[src/rtl/pwm_mod_pkg.sv]
// Shared types and constants for the PWM / PDM modulator.
package pwm_mod_pkg;

    // Fixed widths: 8-bit duty, 4-bit prescaler, 256-tick period.
    localparam int          DUTY_W   = 8;
    localparam int          DIV_W    = 4;
    localparam logic [7:0]  PRD_LAST = 8'd255;

    // Modulator control states.
    typedef enum logic [1:0] {
        ST_IDLE  = 2'd0,
        ST_START = 2'd1,
        ST_RUN   = 2'd2,
        ST_STOP  = 2'd3
    } pwm_state_e;

    // The prescaler and period counter advance only in these states.
    function automatic logic is_counting(input pwm_state_e s);
        return (s == ST_RUN) || (s == ST_STOP);
    endfunction

endpackage

[src/rtl/pwm_tick_gen.sv]
// Prescaler plus period counter: one tick every pwm_div+1 clocks while
// counting, and an 8-bit period position that advances on each tick.
module pwm_tick_gen
    import pwm_mod_pkg::*;
(
    input  logic              clk,
    input  logic              reset,
    input  logic              cnt_en,
    input  logic              cnt_clr,
    input  logic [DIV_W-1:0]  pwm_div,
    output logic              tick,
    output logic [DUTY_W-1:0] prd_cnt,
    output logic              prd_last
);

    logic [DIV_W-1:0]  div_cnt_q, div_cnt_d;
    logic [DUTY_W-1:0] prd_cnt_q, prd_cnt_d;

    // Next-count logic. A divider shrunk below the current count is not
    // special-cased: div_cnt keeps incrementing, wraps through 15 and
    // ticks when it next equals pwm_div.
    always_comb begin
        tick      = cnt_en && (div_cnt_q == pwm_div);
        div_cnt_d = div_cnt_q;
        prd_cnt_d = prd_cnt_q;
        if (cnt_clr) begin
            div_cnt_d = '0;
            prd_cnt_d = '0;
        end else if (cnt_en) begin
            if (tick) begin
                div_cnt_d = '0;
                prd_cnt_d = prd_cnt_q + 8'd1;
            end else begin
                div_cnt_d = div_cnt_q + 4'd1;
            end
        end
    end

    // Counter registers.
    always_ff @(posedge clk) begin
        if (reset) begin
            div_cnt_q <= '0;
            prd_cnt_q <= '0;
        end else begin
            div_cnt_q <= div_cnt_d;
            prd_cnt_q <= prd_cnt_d;
        end
    end

    assign prd_cnt  = prd_cnt_q;
    assign prd_last = tick && (prd_cnt_q == PRD_LAST);

endmodule

[src/rtl/pwm_mod.sv]
// PWM / first-order sigma-delta modulator driving the AGC analog filter.
// New duty values are double-buffered and only take effect at a period
// boundary (or at START), so each period is generated with one duty.
//
// Update strobe: pwm_val is sampled in the single cycle pwm_val_up is
// high; there is no back-pressure, a later strobe overwrites the shadow.
module pwm_mod
    import pwm_mod_pkg::*;
(
    input  logic              clk,
    input  logic              reset,
    input  logic              pwm_ena,
    input  logic              pwm_inv,
    input  logic [DUTY_W-1:0] pwm_val,
    input  logic              pwm_val_up,
    input  logic [DIV_W-1:0]  pwm_div,
    input  logic              pwm_mode,
    output logic              pwm_out,
    output logic [DUTY_W-1:0] pwm_cur,
    output logic              pwm_prd_end,
    output logic              pwm_upd_ack,
    output logic              pwm_run
);

    pwm_state_e        state_q, state_d;
    logic [DUTY_W-1:0] shadow_q, shadow_d;
    logic              pending_q, pending_d;
    logic [DUTY_W-1:0] active_q, active_d;
    logic              mode_q, mode_d;
    logic [DUTY_W-1:0] acc_q, acc_d;
    logic              out_q, out_d;
    logic              prd_last_q, prd_last_d;
    logic              prd_end_q, prd_end_d;
    logic              ack_q, ack_d;

    logic              counting;
    logic              tick;
    logic [DUTY_W-1:0] prd_cnt;
    logic              prd_last;
    logic              period_load;
    logic              do_load;
    logic [DUTY_W:0]   sum;
    logic              raw;

    assign counting = is_counting(state_q);

    pwm_tick_gen u_tick_gen (
        .clk      (clk),
        .reset    (reset),
        .cnt_en   (counting),
        .cnt_clr  (!counting),
        .pwm_div  (pwm_div),
        .tick     (tick),
        .prd_cnt  (prd_cnt),
        .prd_last (prd_last)
    );

    // Control, duty buffering and waveform generation.
    always_comb begin
        state_d    = state_q;
        shadow_d   = shadow_q;
        pending_d  = pending_q;
        active_d   = active_q;
        mode_d     = mode_q;
        acc_d      = acc_q;

        // A period end only counts as a load point if modulation continues
        // into the next period (RUN, or STOP being re-enabled right there).
        period_load = prd_last && ((state_q == ST_RUN) || pwm_ena);
        do_load     = (state_q == ST_START) ||
                      (period_load && (pending_q || pwm_val_up));

        if (pwm_val_up) begin
            shadow_d  = pwm_val;
            pending_d = 1'b1;
        end

        // A strobe in the load cycle itself bypasses the shadow.
        if (do_load) begin
            active_d  = pwm_val_up ? pwm_val : shadow_q;
            pending_d = 1'b0;
        end

        if ((state_q == ST_START) || period_load) begin
            mode_d = pwm_mode;
        end

        // Sigma-delta: the carry of acc+active is the bit for the current
        // tick; the sum is committed when the tick completes.
        sum = {1'b0, acc_q} + {1'b0, active_q};
        if (state_q == ST_START) begin
            acc_d = '0;
        end else if (tick && mode_q) begin
            acc_d = sum[DUTY_W-1:0];
        end

        if (!counting) begin
            raw = 1'b0;
        end else if (mode_q) begin
            raw = sum[DUTY_W];
        end else begin
            raw = (prd_cnt < active_q);
        end

        out_d      = raw ^ pwm_inv;
        ack_d      = do_load;
        // Two stages so the pulse lines up with the first output cycle of
        // the new period (the output itself lags the counter by one).
        prd_last_d = prd_last;
        prd_end_d  = prd_last_q;

        case (state_q)
            ST_IDLE:  if (pwm_ena) state_d = ST_START;
            ST_START: state_d = ST_RUN;
            ST_RUN:   if (!pwm_ena) state_d = ST_STOP;
            ST_STOP: begin
                if (pwm_ena) begin
                    state_d = ST_RUN;
                end else if (prd_last) begin
                    state_d = ST_IDLE;
                end
            end
            default:  state_d = ST_IDLE;
        endcase
    end

    // All state and output registers; reset aborts and drops pending duty.
    always_ff @(posedge clk) begin
        if (reset) begin
            state_q    <= ST_IDLE;
            shadow_q   <= '0;
            pending_q  <= 1'b0;
            active_q   <= '0;
            mode_q     <= 1'b0;
            acc_q      <= '0;
            out_q      <= 1'b0;
            prd_last_q <= 1'b0;
            prd_end_q  <= 1'b0;
            ack_q      <= 1'b0;
        end else begin
            state_q    <= state_d;
            shadow_q   <= shadow_d;
            pending_q  <= pending_d;
            active_q   <= active_d;
            mode_q     <= mode_d;
            acc_q      <= acc_d;
            out_q      <= out_d;
            prd_last_q <= prd_last_d;
            prd_end_q  <= prd_end_d;
            ack_q      <= ack_d;
        end
    end

    assign pwm_out     = out_q;
    assign pwm_cur     = active_q;
    assign pwm_prd_end = prd_end_q;
    assign pwm_upd_ack = ack_q;
    assign pwm_run     = (state_q != ST_IDLE);

endmodule
[config.mk]
export PLATFORM = ihp-sg13g2
export DESIGN_NAME = pwm_mod
export DESIGN_NICKNAME = d
export VERILOG_FILES = /design/src/rtl/pwm_mod_pkg.sv /design/src/rtl/pwm_tick_gen.sv /design/src/rtl/pwm_mod.sv
export SDC_FILE = /design/constraint.sdc
export NUM_CORES = 1
export LEC_CHECK = 0
export BUFFER_PORTS_ARGS = -buffer_cell sg13g2_buf_2
export CORE_AREA = 20 20 115 118
export DETAILED_ROUTE_END_ITERATION = 10
export DIE_AREA = 0 0 135 138
export PLACE_DENSITY_LB_ADDON = 0.12
export SLEW_MARGIN = 20
export SYNTH_ARGS = -nofsm -noshare
export SYNTH_HDL_FRONTEND = slang
export SYNTH_HIERARCHICAL = 1
export SYNTH_SLANG_ARGS = --single-unit
[constraint.sdc]
create_clock -name clk -period 1.25 [get_ports clk]
set_input_delay 0.1875 -clock clk [delete_from_list [all_inputs] [get_ports clk]]
set_output_delay 0.1875 -clock clk [all_outputs]
set_load 0.02 [all_outputs]
==> results of run 1 <==
## stage by stage
| step | cell area, sq um | hold WS, ns | power (uW) | std cells | setup WS, ns |
|---|---|---|---|---|---|
| 2_1_floorplan | 4850 | 0.246 | 2270 | 327 | -0.0305 |
| 3_3_place_gp | 5360 | 0.258 | 2400 | 390 | -0.0634 |
| 3_5_place_dp | 5360 | 0.258 | 2410 | 390 | -0.126 |
| 4_1_cts | 5620 | 0.121 | 3040 | 415 | -0.0283 |
| 5_1_grt | 5800 | 0.116 | 3170 | 427 | -0.151 |
| 6_report | 5800 | 0.127 | 3040 | 427 | -0.0379 |
## flip-flops by register name, summed over array words and instances (netlist names)
| signal | cells |
|---|---|
| state_q | 2 |
| u_tick_gen/div_cnt_q | 4 |
| pwm_prd_end | 1 |
| pending_q | 1 |
| mode_q | 1 |
| pwm_upd_ack | 1 |
| u_tick_gen/prd_cnt | 8 |
| acc_q | 8 |
| prd_end_d | 1 |
| pwm_out | 1 |
| pwm_cur | 8 |
| shadow_q | 8 |
## layout by cell type (no fill, tap or decap), types with 2 or more instances in the layout
cell       n
a21o_1     2
a21oi_1   10
a221oi_1   5
a22oi_1    3
and2_1    11
and4_1     2
buf_1     58
buf_2     34
buf_4     11
buf_8      2
dfrbpq_1  34
dfrbpq_2  10
inv_1     14
mux2_1    16
nand2_1   16
nand2_2    3
nand2b_1   8
nand3_1   11
nand3b_1   3
nand4_1    7
nor2_1    40
nor2_2     5
nor2b_1   15
nor3_1     9
nor3_2     4
o21ai_1   18
or2_1      5
or3_1      5
tiehi     44
xnor2_1    9
xor2_1     6
## worst max-delay path: stages (launching register included)
cell,delay (ns)
dfrbpq_1,0.19
and4_1,0.20
nand3_1,0.14
nor3_2,0.12
o21ai_1,0.12
buf_1,0.10
buf_1,0.07
buf_2,0.07
buf_1,0.06
nand3_1,0.05
a21oi_1,0.06
## power breakdown
group / internal, uW / switching [uW]
combinational: 165 / 222
clock: 301 / 330
sequential: 1980 / 37.6
## area by class of cell
cell class | instances | area (sq um)
Multi-Input combinational cell | 220 | 2290
Inverter | 10 | 54.4
Fill cell | 483 | 3140
Clock inverter | 4 | 21.8
Clock buffer | 12 | 152
Timing Repair Buffer | 93 | 784
Tie cell | 44 | 319
Sequential cell | 44 | 2170
## worst paths after layout
check / from / endpoint / slack [ns]
max: u_tick_gen/prd_cnt[3] / mode_q / -0.04
min: pwm_mode / mode_q / 0.13
min reg2reg: prd_end_d / pwm_prd_end / 0.27
max reg2reg: u_tick_gen/prd_cnt[3] / mode_q / -0.04
## cells in the mapped netlist (6+ instances only)
library cell	instances
nand3_1	11
nand4_1	7
xnor2_1	9
xor2_1	6
nor3_1	13
nor2b_1	15
inv_1	10
and2_1	12
nand2b_1	8
o21ai_1	18
nand2_1	19
a21oi_1	11
buf_1	6
dfrbpq_1	44
mux2_1	16
nor2_1	45
## layer usage
| metal | part of all wire [%] | global-route usage, % |
|---|---|---|
| Metal2 | 57 | 16.9 |
| Metal3 | 41 | 10.0 |
| Metal4 | 1.8 | 0 |
| Metal5 | 0 | 0 |
## kinds of logic after synthesis
logic type,Yosys count,share of synthesized area [%]
flip-flops,44,47.5
buffers and inverters,19,3.08
AND/OR/NAND/NOR,149,28.9
other,2,0.320
XOR/XNOR,15,4.80
multiplexers,16,6.40
AO/OA/AOI/OAI,40,9.00
## repair_timing
action,4_1_cts,5_1_grt
gates resized for setup,4,22
setup endpoints to repair,14,20
pin swaps,9,24
setup buffers,9,14
==> reports/qor.yml, run 1 <==
track_usage_pct: 6.55
cts_max_path_buffers: 2
max-cap-violations: 0
vias: 2269
cp-end-kind: "register"
violations: "negative setup slack"
ant_nets: 0
metal2_length_microns: 4920
clock.fmax_ghz: 0.776
synth_ff_type: "dfrbpq_1"
drv_fanout: 0
synth.area.top_cells: "dfrbpq_1 (48%), nor2_1 (7.2%), mux2_1 (6.4%)"
grt_overflow: 0
crit_type: "register to register"
numClockSinks: 44
status: "finished with violations"
ys_ff_latch: 44
period_share_pct: 103
drt-total-wl_microns: 8600
drt_pass1_iterations: 4
vdd_drop_max_uv: 3540
gp_congestion: 0.482
hold_viol: 0
dp_hpwl_microns: 6440
grt_max_degree: 9
min_period_ns: 1.29
cts_made_buffers: 9
timing.setup.tns_ns: -0.261
n_antenna_cell: 0
wl_metal3_microns: 3530
grt_setup_unrepaired: "true"
wl_metal4_microns: 159
avgSynthCellArea_sq_um: 15.9
hold_buffers: 0
skew_ns: 0.00410
die_w_microns: 135
wire_per_inst_microns: 20.1
fin_util_pct: 64.9
cts_root_buf: "buf_4"
required_ns: 1.37
hold_class: "input port to register"
drt_iter0_markers: 145
htree_num_levels: 3
fp.dieArea_sq_um: 18600
cp_max_fo: 3
layout_setup_ws_ns: -0.0379
routed_via_density: 5.31
antenna_found_initial: 0
nWellTaps: 0
netlist_area_sq_um: 4540
drive_gt1_share_pct: 17.3
die_height_microns: 138
yosysTopAreaCell: "dfrbpq_1"
io_pins: 30
worstSkewPairLatency_ns: 0.23
yosysSeqAreaShare_pct: 47.5
r2r_cells: 10
synth_top_cell_area_share_pct: 47.5
grt_pass1_vias: 2314
final_nets: 440
syn2layout_area_growth_pct: 27.8
cts_tree: "built"
ys_warn_count: 4
synth_cells: 285
core_sq_um: 8940
drv_slew: 0
tightestPinTransition_ns: 0.213
numPortBuffers: 29
route.detailed.drc: 0
critPathArrivalTime_ns: 1.40
hold_depth: 3
rows: 25
initial_core_util_pct: 50.8
slew_headroom_pct: 91.5
setup_viol: 10
yosysUniqueCellTypes: 31
cp-start-kind: "register"
power_density_nw_per_um2: 525
grt_pass1_wl_microns: 13900
cts.clk_slew.worst_paths_ns: 0.05
power.leakage_uw: 0.217
No activity file was read; power rests on OpenSTA's default activity.
==> inputs of run 2 (changes only) <==
Settings changed: CELL_PAD_IN_SITES_DETAIL_PLACEMENT set to 1, CELL_PAD_IN_SITES_GLOBAL_PLACEMENT set to 2, CORE_AREA 20 20 115 118 to 20 20 135 138, DIE_AREA 0 0 135 138 to 0 0 155 158.
==> run 2 against run 1 <==
Effect of this change: the run still ends with negative setup slack unresolved; clock power is 3.8% higher; sequential share of layout area decreased by 0.33 points; first-iteration DRC count is 32% lower; maximum frequency grew 0.19%; critical path depth decreased by 1; combinational power is 9.3% higher; via count fell by 3.5%; final cell count decreased by 2.1%; non-clock buffer count fell by 9; die area up 31%; largest power group unchanged.
==> reports/qor.yml, run 2 (same netlist as run 1, synthesis figures left out) <==
syn2layout_area_growth_pct: 28.4
wl_metal4_microns: 0
fin_util_pct: 44.8
layout_setup_ws_ns: -0.0354
crit_type: "register to register"
setup_viol: 11
drv_slew: 0
cts_tree: "built"
routed_via_density: 5.24
drt-total-wl_microns: 9290
r2r-start: "u_tick_gen/div_cnt_q[2]"
grt_pass1_wl_microns: 15100
hold_depth: 3
cp-start-kind: "register"
combPwrFrac_pct: 13.7
dp_hpwl_microns: 7270
grt_max_degree: 9
power_density_nw_per_um2: 531
htree_num_levels: 3
period_share_pct: 103
p_int_uw: 2460
critPathArrivalTime_ns: 1.41
vias: 2189
power.share.sequential_pct: 65.1
hold_buffers: 0
critPathLaunch: "u_tick_gen/div_cnt_q[2]"
slew_headroom_pct: 92.0
die_height_microns: 158
grt_setup_unrepaired: "true"
cts_root_buf: "buf_4"
cts_max_path_buffers: 2
n_antenna_cell: 0
whs_endpoint: "mode_q"
numPortBuffers: 29
hold_start: "pwm_mode"
initial_core_util_pct: 34.9
cp_max_fo: 8
track_usage_pct: 5.54
gp_congestion: 0.487
hold_class: "input port to register"
clkPwrFrac_pct: 21.2
core_sq_um: 13000
required_ns: 1.37
nWellTaps: 0
grt_pass1_vias: 2472
final_nets: 431
ant_nets: 0
layout_commonest_cell: "buf_1"
wire_per_inst_microns: 22.2
power.total_uw: 3090
grt_overflow: 0
power_switching_uw: 631
min_period_ns: 1.29
drt_iter0_markers: 99
max-cap-violations: 0
die_w_microns: 155
r2r_cells: 9
cp-end-kind: "register"
metal2_length_microns: 4980
antenna_found_initial: 0
r2r-end: "pwm_cur[5]"
r2r_slack_ns: -0.04
rows: 30
vdd_drop_max_uv: 5300
fp.dieArea_sq_um: 24500
mostFrequentLayoutCells: "buf_1 (46), tiehi (44), dfrbpq_1 (39)"
drt_pass1_iterations: 4
violations: "negative setup slack"
drv_fanout: 0
hold_viol: 0
status: "finished with violations"
dr.max_layer_used: "Metal3"
route.detailed.drc: 0
cts_made_buffers: 9
clock.fmax_ghz: 0.778
tightestPinTransition_ns: 0.201
skew_ns: 0.00904
swShare_pct: 20.4
drive_gt1_share_pct: 22.2
worstSkewPairLatency_ns: 0.24
cts.clk_slew.worst_paths_ns: 0.05
io_pins: 30
wl_metal3_microns: 4310
power.leakage_uw: 0.432
numClockSinks: 44
==> run 2: worst max path at each step <==
stage	to	slack, ns	cells after the start
global route	pwm_cur[2]	-0.16	8
detailed placement	pwm_cur[2]	-0.10	8
finish	pwm_cur[5]	-0.04	9
global placement	pwm_cur[5]	-0.07	9
CTS	pwm_cur[0]	-0.02	8
floorplan	acc_q[7]	-0.03	8
==> run 2: per-layer routing <==
| layer | global-route usage (%) | vias up |
|---|---|---|
| Metal1 | - | 1228 |
| Metal2 | 13.4 | 961 |
| Metal3 | 9.29 | 0 |
| Metal4 | 0 | 0 |
| Metal5 | 0 | - |
==> run 2: stage by stage <==
step                worst slack, ns  TNS, ns  hold slack (ns)  cell area (sq um)  std cells
floorplan                   -0.0305  -0.0606            0.246               4850        327
global placement            -0.0748   -0.825            0.260               5400        395
detailed placement           -0.103    -1.22            0.261               5400        395
CTS                         -0.0222   -0.159            0.113               5720        416
global route                 -0.159    -1.82            0.101               5820        418
finish                      -0.0354   -0.195            0.119               5820        418
==> run 2: repair_timing <==
| item | CTS | global route |
|---|---|---|
| setup buffers | 5 | 5 |
| pin swaps | 17 | 9 |
| setup endpoints to repair | 15 | 20 |
| gates resized for setup | 23 | 20 |
==> run 2: area by class of cell <==
type / count / area [sq um]
multi-input combinational: 220 / 2390
clock buffer: 12 / 152
inverter: 10 / 54.4
sequential: 44 / 2160
clock inverter: 4 / 21.8
fill: 950 / 7190
timing repair buffer: 84 / 719
tie: 44 / 319
==> run 2: power by group through the flow <==
stage	Clock [uW]	Sequential (uW)	Combinational [uW]
CTS	682	2020	413
floorplan	0	2070	206
global placement	0	2040	375
finish	655	2020	424
global route	739	2020	476
detailed placement	0	2040	380
==> run 2: worst max-delay path: stages (launching register included) <==
cell,delay (ns)
dfrbpq_2,0.20
xnor2_1,0.11
nand4_1,0.20
nor3_2,0.13
o21ai_1,0.11
nand2_1,0.08
nand2_2,0.08
buf_8,0.10
nor2_1,0.10
nor3_2,0.05
==> inputs of run 3 (changes only) <==
--- a/config.mk
+++ b/config.mk
@@ -13,4 +13,5 @@
 export DIE_AREA = 0 0 155 158
 export PLACE_DENSITY_LB_ADDON = 0.12
+export SETUP_SLACK_MARGIN = 0.2
 export SLEW_MARGIN = 20
 export SYNTH_ARGS = -nofsm -noshare
==> constraint.sdc (replaced) <==
create_clock -name clk -period 1.25 [get_ports clk]
set_input_delay 0.125 -clock clk [delete_from_list [all_inputs] [get_ports clk]]
set_output_delay 0.125 -clock clk [all_outputs]
set_load 0.02 [all_outputs]
==> run 3 against run 2 <==
Effect of this change: the flow still finishes with violations (negative setup slack); non-clock buffer count up 5; setup slack about the same; die area unchanged; sequential cell count unchanged; global-route usage about the same; first-iteration DRC count down 23%; critical path depth unchanged; final cell count up 0.96%; final area up 1.0%; via count down 0.41%; largest cell class unchanged.
==> reports/qor.yml, run 3 (same netlist as run 1, synthesis figures left out) <==
cts_tree: "built"
required_ns: 1.37
vias: 2180
initial_core_util_pct: 34.9
cts.clk_slew.worst_paths_ns: 0.05
grt_pass1_wl_microns: 15100
htree_num_levels: 3
grt_setup_unrepaired: "true"
status: "finished with violations"
max-cap-violations: 0
path_delay_family: "simple AND/OR/NAND/NOR gates"
cpPeakStageDelay_ns: 0.20
routed_via_density: 5.17
syn2layout_area_growth_pct: 29.7
dp_hpwl_microns: 7220
critPathMostFrequentCell: "nor3_2"
slew_headroom_pct: 90.5
power.leakage_uw: 0.428
multiInputGateArea_sq_um: 2380
ant_nets: 0
die_w_microns: 155
critPathSlowestCell: "dfrbpq_2"
gp_congestion: 0.477
grt_pass1_vias: 2431
skew_ns: 0.00560
crit_chain: "and4_1, nand3_1, nor3_2, o21ai_1, nand2_1, nand2_2, buf_8, nor2_1, nor3_2"
track_usage_pct: 5.57
layout_commonest_cell: "buf_1"
wire_per_inst_microns: 22.7
cts_made_buffers: 9
hold_viol: 0
drt_pass1_iterations: 4
clock.fmax_ghz: 0.778
setup_viol: 9
nWellTaps: 0
route.detailed.drc: 0
rows: 30
die_height_microns: 158
hold_class: "input port to register"
core_sq_um: 13000
min_period_ns: 1.28
drive_gt1_share_pct: 24.4
ff_latch_area_sq_um: 2180
fin_util_pct: 45.2
final_nets: 436
layout_setup_ws_ns: -0.0350
cp-end-kind: "register"
cts_root_buf: "buf_4"
mostFrequentLayoutCells: "buf_1 (49), tiehi (44), buf_2 (38)"
num-fill-cells: 950
violations: "negative setup slack"
io_pins: 30
numClockSinks: 44
power_density_nw_per_um2: 524
worstSkewPairLatency_ns: 0.24
cts_max_path_buffers: 2
path_buf_inv: 1
cp_max_fo: 8
critPathArrivalTime_ns: 1.40
drt-total-wl_microns: 9570
crit_type: "register to register"
period_share_pct: 103
drt_iter0_markers: 76
drv_fanout: 0
fp.dieArea_sq_um: 24500
hold-worst-slack_ns: 0.0705
antenna_found_initial: 0
hold_buffers: 0
grt_overflow: 0
n_antenna_cell: 0
grt_max_degree: 9
vdd_drop_max_uv: 5440
cp-start-kind: "register"
drv_slew: 0
tightestPinTransition_ns: 0.237
numPortBuffers: 29
-- run 3: repair_timing --
item                                   in CTS  in global routing
pin swaps                                  20                 23
setup endpoints to repair                  26                 35
resized for setup                          20                 17
setup buffers                               9                  8
endpoints found under the hold margin       0                  0
-- run 3: power by group --
| part | switching [uW] | internal [uW] | total (uW) |
|---|---|---|---|
| sequential | 37.2 | 1980 | 2020 |
| clock | 349 | 293 | 642 |
| combinational | 238 | 180 | 419 |
| total | 625 | 2460 | 3080 |
-- run 3: metal layers --
layer | vias to the layer above | GRT usage (%) | wire length [microns]
Metal2 | 937 | 14.3 | 5370
Metal4 | 0 | 0 | 52
Metal3 | 13 | 8.73 | 4150
Metal5 | - | 0 | 0
Metal1 | 1230 | - | -
-- run 3: cell type report --
class / count / share of cell area, %
clock inverter: 4 / 0.370
clock buffer: 11 / 2.47
timing repair buffer: 89 / 13.3
sequential: 44 / 37.0
multi-input combinational: 220 / 40.4
inverter: 10 / 1.11
tie: 44 / 5.43
-- run 3: path summary, 6_finish.rpt --
kind                               from          end  slack (ns)  cells after the start
setup reg to reg  u_tick_gen/prd_cnt[0]   pwm_cur[0]       -0.03                      9
hold / removal                 pwm_mode       mode_q        0.07                      3
setup / recovery  u_tick_gen/prd_cnt[0]   pwm_cur[0]       -0.03                      9
hold reg to reg               prd_end_d  pwm_prd_end        0.27                      1
-- run 3: through the flow --
step / setup WS (ns) / cells / instance area (sq um) / TNS, ns / power, uW
3_3_place_gp: -0.0253 / 390 / 5440 / -0.0613 / 2430
2_1_floorplan: -0.0288 / 327 / 4920 / -0.0575 / 2290
4_1_cts: -0.0439 / 414 / 5770 / -0.317 / 3110
3_5_place_dp: -0.0489 / 390 / 5440 / -0.179 / 2440
5_1_grt: -0.182 / 422 / 5880 / -2.17 / 3230
6_report: -0.0350 / 422 / 5880 / -0.164 / 3080
-- run 3: worst reg2reg max path, delay by kind of cell (launching register included) --
kind	cells	stage delay, ns
AOI/OAI and AO/OA	1	0.11
buffers and inverters	1	0.09
DFF	1	0.20
and+or+nand+nor	7	0.76
